--- src/rtl/mips_instr_encoder_if.sv ---
// Handshake and control bundle between an instruction source and mips_instr_encoder.
interface mips_instr_encoder_if #(
    parameter int unsigned AW = 32
);
    logic          in_valid;
    logic          in_ready;
    logic [5:0]    in_opcode;
    logic [3:0]    in_aluop;
    logic [4:0]    in_rs;
    logic [4:0]    in_rt;
    logic [4:0]    in_rd;
    logic [15:0]   in_imm;
    logic [25:0]   in_target;
    logic          out_valid;
    logic          out_ready;
    logic [31:0]   out_data;
    logic [AW-1:0] out_addr;
    logic          base_load;
    logic [AW-1:0] base_addr;
    logic          err;
    logic          clr_err;
    logic [15:0]   words_issued;

    modport master (
        output in_valid, in_opcode, in_aluop, in_rs, in_rt, in_rd, in_imm, in_target,
        output out_ready, base_load, base_addr, clr_err,
        input  in_ready, out_valid, out_data, out_addr, err, words_issued
    );

    modport slave (
        input  in_valid, in_opcode, in_aluop, in_rs, in_rt, in_rd, in_imm, in_target,
        input  out_ready, base_load, base_addr, clr_err,
        output in_ready, out_valid, out_data, out_addr, err, words_issued
    );
endinterface

--- src/rtl/mips_instr_encoder.sv ---
// Packs symbolic MIPS fields into 32-bit words, buffers them in a FIFO and streams them
// out with a byte address. Define MIPS_DELAY_SLOT_NOP_EN to pad branches/jumps with a NOP.
module mips_instr_encoder #(
    parameter int unsigned DEPTH = 4,
    parameter int unsigned AW    = 32
) (
    input logic               clk,
    input logic               rst,
    mips_instr_encoder_if.slave bus
);
    localparam int unsigned PW = $clog2(DEPTH);
    localparam int unsigned CW = $clog2(DEPTH + 1);
    localparam logic [CW-1:0] FullCount = CW'(DEPTH);

    localparam logic [5:0] OpRtype = 6'b000000;
    localparam logic [5:0] OpJ     = 6'b000010;
    localparam logic [5:0] OpBeq   = 6'b000100;
    localparam logic [5:0] OpBne   = 6'b000101;
    localparam logic [5:0] OpAddi  = 6'b001000;
    localparam logic [5:0] OpLw    = 6'b100011;
    localparam logic [5:0] OpSw    = 6'b101011;

    logic [31:0]   mem [DEPTH];
    logic [PW-1:0] wr_ptr_q, rd_ptr_q;
    logic [CW-1:0] count_q;
    logic [AW-1:0] addr_q;
    logic [15:0]   words_q;
    logic          err_q;

    logic [31:0] enc_word;
    logic        enc_legal;
    logic [5:0]  funct;
    logic        full, idle, accept, push_legal, pad_push, push, pop;
    logic [31:0] push_word;

    always_comb begin
        enc_word  = '0;
        enc_legal = 1'b1;
        funct     = '0;
        case (bus.in_opcode)
            OpRtype: begin
                case (bus.in_aluop)
                    4'd2:    funct = 6'b100000;
                    4'd6:    funct = 6'b100010;
                    4'd0:    funct = 6'b100100;
                    4'd1:    funct = 6'b100101;
                    4'd12:   funct = 6'b100111;
                    4'd7:    funct = 6'b101010;
                    4'd13:   funct = 6'b100110;
                    default: enc_legal = 1'b0;
                endcase
                enc_word = {OpRtype, bus.in_rs, bus.in_rt, bus.in_rd, 5'b00000, funct};
            end
            OpLw, OpSw, OpAddi, OpBeq, OpBne:
                enc_word = {bus.in_opcode, bus.in_rs, bus.in_rt, bus.in_imm};
            OpJ:     enc_word = {OpJ, bus.in_target};
            default: enc_legal = 1'b0;
        endcase
    end

    assign full       = (count_q == FullCount);
    assign accept     = bus.in_valid & bus.in_ready;
    assign push_legal = accept & enc_legal;
    assign pop        = bus.out_valid & bus.out_ready;

`ifdef MIPS_DELAY_SLOT_NOP_EN
    typedef enum logic [0:0] {StIdle, StPad} state_e;
    state_e state_q;
    logic   enc_branch;

    assign enc_branch = (bus.in_opcode == OpBeq) || (bus.in_opcode == OpBne) ||
                        (bus.in_opcode == OpJ);

    always_ff @(posedge clk or posedge rst) begin
        if (rst) begin
            state_q <= StIdle;
        end else begin
            case (state_q)
                StIdle:  if (push_legal && enc_branch) state_q <= StPad;
                StPad:   if (!full) state_q <= StIdle;
                default: state_q <= StIdle;
            endcase
        end
    end

    assign idle     = (state_q == StIdle);
    assign pad_push = (state_q == StPad) && !full;
`else
    assign idle     = 1'b1;
    assign pad_push = 1'b0;
`endif

    // in_ready depends only on registered state, never on in_valid.
    assign bus.in_ready = !full && idle;
    assign push         = push_legal | pad_push;
    assign push_word    = pad_push ? 32'h0000_0000 : enc_word;

    always_ff @(posedge clk) begin
        if (push) mem[wr_ptr_q] <= push_word;
    end

    always_ff @(posedge clk or posedge rst) begin
        if (rst) begin
            wr_ptr_q <= '0;
            rd_ptr_q <= '0;
            count_q  <= '0;
        end else begin
            if (push) wr_ptr_q <= wr_ptr_q + 1'b1;
            if (pop)  rd_ptr_q <= rd_ptr_q + 1'b1;
            case ({push, pop})
                2'b10:   count_q <= count_q + 1'b1;
                2'b01:   count_q <= count_q - 1'b1;
                default: count_q <= count_q;
            endcase
        end
    end

    // base_load overrides the post-handshake increment; the current word keeps the old address.
    always_ff @(posedge clk or posedge rst) begin
        if (rst) begin
            addr_q <= '0;
        end else if (bus.base_load) begin
            addr_q <= bus.base_addr & ~AW'(3);
        end else if (pop) begin
            addr_q <= addr_q + AW'(4);
        end
    end

    always_ff @(posedge clk or posedge rst) begin
        if (rst) begin
            words_q <= '0;
        end else if (pop && (words_q != 16'hFFFF)) begin
            words_q <= words_q + 16'd1;
        end
    end

    // A new illegal accept beats a simultaneous clear.
    always_ff @(posedge clk or posedge rst) begin
        if (rst) begin
            err_q <= 1'b0;
        end else if (accept && !enc_legal) begin
            err_q <= 1'b1;
        end else if (bus.clr_err) begin
            err_q <= 1'b0;
        end
    end

    assign bus.out_valid    = (count_q != '0);
    assign bus.out_data     = bus.out_valid ? mem[rd_ptr_q] : 32'h0000_0000;
    assign bus.out_addr     = addr_q;
    assign bus.err          = err_q;
    assign bus.words_issued = words_q;
endmodule

--- src/flat_wrapper.sv ---
// flat-port wrapper written by rule: the top's interface ports become plain ports
module mips_instr_encoder_flat 
#(
    parameter int unsigned DEPTH = 4,
    parameter int unsigned AW    = 32
)
  (clk, rst, bus_in_valid, bus_in_opcode, bus_in_aluop, bus_in_rs, bus_in_rt, bus_in_rd, bus_in_imm, bus_in_target, bus_out_ready, bus_base_load, bus_base_addr, bus_clr_err, bus_in_ready, bus_out_valid, bus_out_data, bus_out_addr, bus_err, bus_words_issued);
  mips_instr_encoder_if #(.AW(AW)) bus_i ();
  input logic clk;
  input logic rst;
  input wire logic [$bits(bus_i.in_valid)-1:0] bus_in_valid;
  input wire logic [$bits(bus_i.in_opcode)-1:0] bus_in_opcode;
  input wire logic [$bits(bus_i.in_aluop)-1:0] bus_in_aluop;
  input wire logic [$bits(bus_i.in_rs)-1:0] bus_in_rs;
  input wire logic [$bits(bus_i.in_rt)-1:0] bus_in_rt;
  input wire logic [$bits(bus_i.in_rd)-1:0] bus_in_rd;
  input wire logic [$bits(bus_i.in_imm)-1:0] bus_in_imm;
  input wire logic [$bits(bus_i.in_target)-1:0] bus_in_target;
  input wire logic [$bits(bus_i.out_ready)-1:0] bus_out_ready;
  input wire logic [$bits(bus_i.base_load)-1:0] bus_base_load;
  input wire logic [$bits(bus_i.base_addr)-1:0] bus_base_addr;
  input wire logic [$bits(bus_i.clr_err)-1:0] bus_clr_err;
  output wire logic [$bits(bus_i.in_ready)-1:0] bus_in_ready;
  output wire logic [$bits(bus_i.out_valid)-1:0] bus_out_valid;
  output wire logic [$bits(bus_i.out_data)-1:0] bus_out_data;
  output wire logic [$bits(bus_i.out_addr)-1:0] bus_out_addr;
  output wire logic [$bits(bus_i.err)-1:0] bus_err;
  output wire logic [$bits(bus_i.words_issued)-1:0] bus_words_issued;
  assign bus_i.in_valid = bus_in_valid;
  assign bus_i.in_opcode = bus_in_opcode;
  assign bus_i.in_aluop = bus_in_aluop;
  assign bus_i.in_rs = bus_in_rs;
  assign bus_i.in_rt = bus_in_rt;
  assign bus_i.in_rd = bus_in_rd;
  assign bus_i.in_imm = bus_in_imm;
  assign bus_i.in_target = bus_in_target;
  assign bus_i.out_ready = bus_out_ready;
  assign bus_i.base_load = bus_base_load;
  assign bus_i.base_addr = bus_base_addr;
  assign bus_i.clr_err = bus_clr_err;
  assign bus_in_ready = bus_i.in_ready;
  assign bus_out_valid = bus_i.out_valid;
  assign bus_out_data = bus_i.out_data;
  assign bus_out_addr = bus_i.out_addr;
  assign bus_err = bus_i.err;
  assign bus_words_issued = bus_i.words_issued;
  mips_instr_encoder #(.DEPTH(DEPTH), .AW(AW)) u_core (.clk(clk), .rst(rst), .bus(bus_i));
endmodule
--- config.mk ---
export PLATFORM = asap7
export DESIGN_NAME = mips_instr_encoder_flat
export DESIGN_NICKNAME = d
export VERILOG_FILES = /design/src/rtl/mips_instr_encoder_if.sv /design/src/rtl/mips_instr_encoder.sv /design/src/flat_wrapper.sv
export SDC_FILE = /design/constraint.sdc
export NUM_CORES = 1
export LEC_CHECK = 0
export ABC_AREA = 1
export BUFFER_PORTS_ARGS = -buffer_cell BUFx2_ASAP7_75t_R
export CAP_MARGIN = 20
export CORE_MARGIN = 2
export CORE_UTILIZATION = 30
export CORNER = WC
export CTS_BUF_LIST = BUFx4_ASAP7_75t_R BUFx8_ASAP7_75t_R
export DETAILED_ROUTE_END_ITERATION = 6
export GPL_ROUTABILITY_DRIVEN = 0
export PLACE_DENSITY = 0.49
export SKIP_LAST_GASP = 1
export SYNTH_ARGS = -nofsm -noshare
export SYNTH_HDL_FRONTEND = slang
export SYNTH_SLANG_ARGS = --single-unit
--- constraint.sdc ---
# times in ps, capacitances in fF
create_clock -name clk -period 620 [get_ports clk]
set_clock_uncertainty 20 [all_clocks]
set_input_delay 0 -clock clk [delete_from_list [all_inputs] [get_ports clk]]
set_output_delay 0 -clock clk [all_outputs]
set_load 3 [all_outputs]
* Word-level counts from Yosys, hierarchy flattened
Memories as Yosys holds them, arrays and structs flattened. Cells that the tools add are included.
Storage, ports and cells: register bits 56, RAM bits 128, bits of input ports 105, logic and storage cells 57, memories 1
Operators by class: $add $sub $neg 6, equal/unequal tests 16, multiplexer cells 12, bitwise logic cells 3, reduce and logical (&&, ||, !) cells 13
Memories:
- u_core.mem | depth 4, width 32, rd ports 1, clocked after Yosys merged registers in 0, write ports 1, line mips_instr_encoder.sv:23 | logic [31:0] mem [DEPTH];
Operators by type and width (number):
- 2-to-1 mux 32 bit | 3
- case mux 32 bit (3 select lines) | 1
- case mux 6 bit (7 select lines) | 1
- adder 32 x 3 -> 32 bit (second input constant) | 1
- adder 16 x 1 -> 16 bit (second input constant) | 1
- != test 16 bit (second input constant) | 1
- == test 6 x 3 -> 1 bit (second input constant) | 2
- == test 6 bit (second input constant) | 2
- == test 4 x 3 -> 1 bit (second input constant) | 2
- == test 4 bit (second input constant) | 2
- OR reduction 7 bit | 1
- == test 6 x 2 -> 1 bit (second input constant) | 1
- == test 6 x 4 -> 1 bit (second input constant) | 1
- zero test 6 bit | 1
- case mux 3 bit (2 select lines) | 1
- nonzero test 2 bit | 3
- OR reduction 6 bit | 1
- 2-to-1 mux 1 bit | 5
- OR reduction 5 bit | 1
- adder 2 x 1 -> 2 bit (second input constant) | 2
- == test 4 x 1 -> 1 bit (second input constant) | 1
- == test 4 x 2 -> 1 bit (second input constant) | 1
- zero test 4 bit | 1
- adder 3 x 1 -> 3 bit (second input constant) | 1
- other kinds (9) | 13

* Depth between registers and ports, before layout
Gate-level depths: netlist (run 1).
depth in word-level cells 7, gate-level depth with buffers 11, gate-level depth less buffers 10

* Worst setup path before layout (run 1)
OpenSTA, ideal clock, no wires.
path kind register to register, start point reg u_core.count_q[1], end point reg u_core.words_q[1] (netlist: u_core.bus.words_issued[1]), library setup time 36.9 ps, arrival time 445.4 ps, required time 563.1 ps, setup slack 117.7 ps, cell stages (with the launch flop) 10, path buffers 2, period minus slack after synthesis 502.3 ps, cell sequence DFFASRHQNx1 > AND3x1 > BUFx3 > NOR2x1 > BUFx2 > INVx1 > AOI21x1 > NAND2x1 > INVx1 > NOR2x1
Between the ends: word-level cells in the longest chain between the ends 3
RTL lines:
- from (decl) | line mips_instr_encoder.sv:25 | logic [CW-1:0] count_q;
- from (signal assigned) | line mips_instr_encoder.sv:111 | 2'b10: count_q <= count_q + 1'b1;
- from (signal assigned) | line mips_instr_encoder.sv:112 | 2'b01: count_q <= count_q - 1'b1;
- from (signal assigned) | line mips_instr_encoder.sv:113 | default: count_q <= count_q;
- nonzero test 3 bit | line mips_instr_encoder.sv:148 | assign bus.out_valid = (count_q != '0);
- AND 1 bit | line mips_instr_encoder.sv:64 | assign pop = bus.out_valid & bus.out_ready;
- logical AND 1 bit | line mips_instr_encoder.sv:132 | end else if (pop && (words_q != 16'hFFFF)) begin
- to (signal assigned) | line mips_instr_encoder.sv:133 | words_q <= words_q + 16'd1;
- to (decl) | line mips_instr_encoder.sv:27 | logic [15:0] words_q;
No other way between the ends. A chain may end at the register's enable or synchronous reset.

* Worst setup path in the final report (run 1)
start point reg u_core.count_q[1], end point mem u_core.mem[3][16]
Between the ends: word-level cells in the longest chain between the ends 6
RTL lines:
- == test 3 bit | line mips_instr_encoder.sv:61 | assign full = (count_q == FullCount);
- zero test 1 bit | line mips_instr_encoder.sv:94 | assign bus.in_ready = !full && idle;
- AND 1 bit | line mips_instr_encoder.sv:62 | assign accept = bus.in_valid & bus.in_ready;
- AND 1 bit | line mips_instr_encoder.sv:63 | assign push_legal = accept & enc_legal;
- 2-to-1 mux 1 bit | line mips_instr_encoder.sv:99 | if (push) mem[wr_ptr_q] <= push_word;
- 2-to-1 mux 1 bit (not written as such) | line mips_instr_encoder.sv:99
- to (decl) | line mips_instr_encoder.sv:23
No other way between the ends.

==> results.cfg, run 1 <==
[flow_run]
drv_cap = 0

[route]
dr.max_layer_used = M5
drt-m2-wl_mm = 1.53
wl_per_cell_um = 2.18
first_iter_violations = 193
firstDrtPassIters = 4
wl_m4_um = 376
num_vias = 11329
drc = 0
post_drt_via_cell_ratio = 6.56
wl_mm = 3.77
ant_nets = 0
m3WireLength_mm = 1.73

[global_routing]
grt_usage_pct = 6.92
grt_pass1_wl_mm = 5.69
grt_remaining_overflow = 0
grt_max_degree = 64
grt_pass1_vias = 10637

[timing]
worstMarginPinSlew_ps = 256
grt_setup_unrepaired = false
final_max_slew_viol_count = 0
slew_headroom_pct = 19.8
period_needed_ps = 586
setup_violations = 0
tns_ps = 0
hold_slack_ps = 4.17
fmax_mhz = 1710
hold_viol = 0
post-route-period-util_pct = 94.5

[critical_path]
crit_fanout = 43
cp-start-kind = register
r2r_cells = 9
crit_type = register to register
end_kind = register
crit_path_start = u_core.count_q[1]
reg2reg_from = u_core.count_q[1]
cp-endpoint = u_core.mem[3][16]
cp_data_required_time_ps = 680
reg2reg_to = u_core.mem[3][16]
cp_data_arrival_time_ps = 646
r2r_slack_ps = 34

[logic_synthesis]
synth_seq_cells = 178
synthArstFlopShare_pct = 30.3
ys_seq_area_share_pct = 40.5
ys_warn_count = 1
syn-cell-area_um2 = 140
synth_most_common_cell = AO21x1
ys.flop_type = DFFHQNx1
synth_cell_type_count = 37
avgSynthCellArea_um2 = 0.132
synth_top_cell_by_area = DFFHQNx1
syn-instance-count = 1059
ys_top_cells_by_count = AO21x1, DFFHQNx1, NOR2x1
synth_top_cells_by_area = DFFHQNx1, AO21x1, DFFASRHQNx1
synth_top_area_share_pct = 25.9

[clock_network]
clk_pin_slew_ps = 29
clock_latency_ps = 99
clockRootBuffer = BUFx8
htreeDepth = 4
cts_sinks = 178
clockBufferDepth = 2
cts_tree = done
numCtsBuffers = 17
postCtsSetupBuffers = 0

[layout]
layout-drive-gt1-share_pct = 40.4
diodes = 0
syn2layout_area_growth_pct = 30.2
nNetsFinal = 1662
stdcell_count = 1728

[die]
ioPinCount = 188
start_util_pct = 30.5
die_area_um2 = 655
die_h_um = 25.6
die_w_um = 25.6
num_rows = 79
core_um2 = 458

[hold_path]
min_path_type = input pin to register
hold_path_startpoint = bus_base_addr[22]

[placed_design]
io_buffers = 182
place_hpwl_mm = 2.49
dp_cells = 1404

[power]
p_leak_nw = 1920
irDropWorstVdd_uv = 3290
power_density_mw_per_mm2 = 8280

[run_status]
status = complete, no violations
[cell usage in the layout, fill, tap and decap left out, drive strengths merged, types with 19 or more instances in the layout]
master	netlist	layout
TIEHI	1	54
INV	94	100
OAI21	57	57
AOI21	40	40
AO22	27	27
BUF	68	513
AOI22	19	19
NAND2	45	45
DFFHQN	124	124
DFFASRHQN	54	54
AND2	28	28
AO21	285	285
NOR2	125	125
XOR2	21	21
[per-stage QoR]
step	setup WS, ps	utilization [%]	cell area [um^2]	power (mW)
after floorplan	118	-	142	1.13
after global placement	62.7	33.8	155	1.27
after detailed placement	58.6	33.8	155	1.27
after CTS	29.7	39.7	182	1.52
after global routing	15.5	39.7	182	1.58
final	34.0	39.7	182	1.51
[how the worst min path moves through the flow]
stage	endpoint	slack, ps	cells after the start
after global routing	u_core.bus.out_addr[22]	0.1	7
after CTS	u_core.bus.out_addr[12]	-14	5
after floorplan	u_core.bus.out_addr[22]	-18	2
after global placement	u_core.bus.out_addr[24]	14	3
after detailed placement	u_core.bus.out_addr[22]	14	3
final	u_core.bus.out_addr[22]	4	7
[state kept, by name (all words and copies together) (netlist names)]
signal,cells
u_core.mem,124
u_core.bus.out_addr,30
u_core.bus.words_issued,16
u_core.count_q,3
u_core.rd_ptr_q,2
u_core.wr_ptr_q,2
u_core.bus.err,1
[per-layer routing]
| metal | GRT usage, % | vias to the layer above |
|---|---|---|
| M1 | - | 4533 |
| M3 | 13.2 | 513 |
| M5 | 2.16 | 0 |
| M4 | 3.52 | 98 |
| M7 | 0 | - |
| M6 | 0 | 0 |
| M2 | 15.1 | 6185 |
[power by group]
part	total, mW	switching, mW	internal, mW
registers	0.557	0.0826	0.473
logic	0.747	0.374	0.372
clock network	0.204	0.107	0.0964
[worst max-delay path: stages (launching register included)]
cell and delay, ps:
DFFASRHQNx1 116, AND2x2 54, NAND2x1 22, AND2x2 38
OAI21x1 29, INVx5 37, AND2x4 96, INVx3 73
OAI21x1 29, BUFx2 32
[layout make-up]
type | instances | area (um^2)
Timing Repair Buffer | 492 | 36.1
Sequential cell | 178 | 56.6
Tie cell | 57 | 2.49
Inverter | 94 | 4.36
Fill cell | 2290 | 276
Multi-Input combinational cell | 717 | 72.2
Clock buffer | 21 | 3.60
Clock inverter | 11 | 2.16
Tap cell | 158 | 4.61
[cells by family (layout without fill, tap and decap cells)]
| family | count (synthesis) | after routing | share of synthesized area, % |
|---|---|---|---|
| DFF | 178 | 178 | 40.5 |
| xor gates and xnor gates | 21 | 21 | 2.41 |
| AOI/OAI and AO/OA | 453 | 453 | 32.9 |
| other | 2 | 57 | 0.0626 |
| buffers and inverters | 162 | 618 | 7.84 |
| and+or+nand+nor | 243 | 243 | 16.3 |
[repair_timing]
item | in CTS | in global routing
endpoints found under the hold margin | 191 | 5
resized for setup | 0 | 1
setup endpoints to repair | 0 | 1
hold buffers | 288 | 4
Power figures use the tool's default switching activity.
==> run 2: changes to the inputs <==
CORE_UTILIZATION = 59   (was 30)
PLACE_DENSITY = 0.83   (was 0.49)
SKIP_CTS_REPAIR_TIMING = 1   (was not set)
SKIP_LAST_GASP = not set   (was 1)
==> run 2 against run 1 <==
  * The flow now finishes with violations (hold timing)
  * Critical path depth unchanged
  * Sequential cell count unchanged
  * First-iteration DRC count increased by 28%
  * Hold slack got worse by 69 ps
  * Cell count decreased by 3.4%
  * Clock power decreased by 6%
  * Largest power group unchanged
  * Highest routed layer unchanged
==> results.cfg, run 2 (synthesis results as in run 1) <==
[layout]
diodes = 0
syn2layout_area_growth_pct = 28.2
layout-drive-gt1-share_pct = 39.9
num-fill-cells = 988
final_common_cell = BUFx2
largest_reg_flops = 124
mostFrequentLayoutCells = BUFx2, AO21x1, DFFHQNx1, NOR2x1, INVx1
top_register = u_core.mem
nNetsFinal = 1650

[global_routing]
grt_pass1_wl_mm = 4.80
grt_remaining_overflow = 0
grt_usage_pct = 9.60
grt_pass1_vias = 9511
grt_max_degree = 64

[run_status]
violations = hold timing
status = complete, but fails checks

[power]
p_int_mw = 0.932
sw_frac_of_total_pct = 37.8
comb_power_share_pct = 50.0
power_density_mw_per_mm2 = 8370
clockPowerShare_pct = 12.7
seqPwrFrac_pct = 37.3
switching_power_mw = 0.567
irDropWorstVdd_uv = 4310
p_leak_nw = 1900

[timing]
hold_viol = 61
final_max_slew_viol_count = 0
fmax_mhz = 1670
post-route-period-util_pct = 96.7
tns_ps = 0
finalWorstSetupSlack_ps = 20.5
slew_headroom_pct = 22.4
period_needed_ps = 600
setup_violations = 0
grt_setup_unrepaired = false
hold_slack_ps = -64.5
worstMarginPinSlew_ps = 248

[route]
ant_nets = 0
firstDrtPassIters = 4
wl_per_cell_um = 2.17
drc = 0
wl_mm = 3.62
post_drt_via_cell_ratio = 7.01
num_vias = 11707
first_iter_violations = 248

[die]
die_area_um2 = 376
num_rows = 56
ioPinCount = 188
die_h_um = 19.4
start_util_pct = 60.3
core_um2 = 232
die_w_um = 19.4

[critical_path]
crit_chain = AND2x2 > NAND2x1 > AND2x2 > OAI21x1 > INVx5 > AND2x4 > INVx2 > OAI21x1 > BUFx2
crit_fanout = 43
cp-start-kind = register
cp_data_required_time_ps = 698
crit_path_top_delay_cell = DFFASRHQNx1
crit_path_max_incr_delay_ps = 117
crit_family = simple AND/OR/NAND/NOR gates
cp_data_arrival_time_ps = 677
end_kind = register
crit_buf_inv = 3
crit_type = register to register

[clock_network]
clock_latency_ps = 120
clockRootBuffer = BUFx4
htreeDepth = 4
numCtsBuffers = 17
cts_tree = done
clockBufferDepth = 2
clk_pin_slew_ps = 30
cts_sinks = 178

[placed_design]
post-place-ws_ps = 58.6
place_hpwl_mm = 2.17
io_buffers = 182

[hold_path]
min_path_type = input pin to register

[flow_run]
drv_cap = 0
[run 2: path summary, 6_finish.rpt]
| check | startpoint | endpoint | slack [ps] | cells past startpoint |
|---|---|---|---|---|
| worst max-delay path | u_core.count_q[1] | u_core.mem[3][23] | 20 | 9 |
| worst min-delay path | bus_in_imm[8] | u_core.mem[0][8] | -64 | 3 |
| worst max register to register | u_core.count_q[1] | u_core.mem[3][23] | 20 | 9 |
| worst min register to register | u_core.bus.words_issued[12] | u_core.bus.words_issued[12] | 65 | 1 |
| max in group asynchronous | rst | u_core.bus.out_addr[24] | 508 | 7 |
| min in group asynchronous | rst | u_core.bus.words_issued[11] | 9 | 7 |
[run 2: per-layer routing]
metal / vias up / GRT usage (%) / wire length [um]
M1: 4508 / - / -
M2: 6211 / 20.8 / 1150
M3: 855 / 18.3 / 1820
M6: 0 / 0 / 0
M5: 0 / 2.60 / 136
M7: - / 0 / 0
M4: 133 / 5.47 / 512
[run 2: per-stage QoR]
stage	cells	hold slack [ps]	total power, mW	instance area, um^2	util, %
after floorplan	1114	-17.6	1.13	142	-
after global placement	1358	12.8	1.26	154	66.3
after detailed placement	1358	13.6	1.26	154	66.3
after CTS	1389	-120	1.45	159	68.5
after global routing	1669	-70.5	1.55	179	77.3
final	1669	-64.5	1.50	179	77.3
[run 2: layout make-up]
| type | count | area, um^2 | area share [%] |
|---|---|---|---|
| clock buffer | 19 | 3.18 | 1.77 |
| inverter | 94 | 4.32 | 2.41 |
| sequential | 178 | 56.6 | 31.6 |
| tie | 57 | 2.49 | 1.39 |
| clock inverter | 12 | 2.01 | 1.12 |
| multi-input combinational | 717 | 72.2 | 40.2 |
| tap | 112 | 3.27 | 1.82 |
| timing repair buffer | 480 | 35.3 | 19.7 |
[run 2: worst reg2reg max path, stage delays in order, from the launching register on]
cell and delay, ps:
DFFASRHQNx1 117, AND2x2 55, NAND2x1 23, AND2x2 39, OAI21x1 30, INVx5 41, AND2x4 101, INVx2 86
OAI21x1 33, BUFx2 34
[run 2: power groups by stage]
stage | sequential [mW] | clock [mW] | combinational [mW]
after floorplan | 0.557 | 0 | 0.569
after global placement | 0.565 | 0 | 0.690
after detailed placement | 0.567 | 0 | 0.697
after CTS | 0.558 | 0.191 | 0.700
after global routing | 0.567 | 0.200 | 0.786
final | 0.560 | 0.191 | 0.750
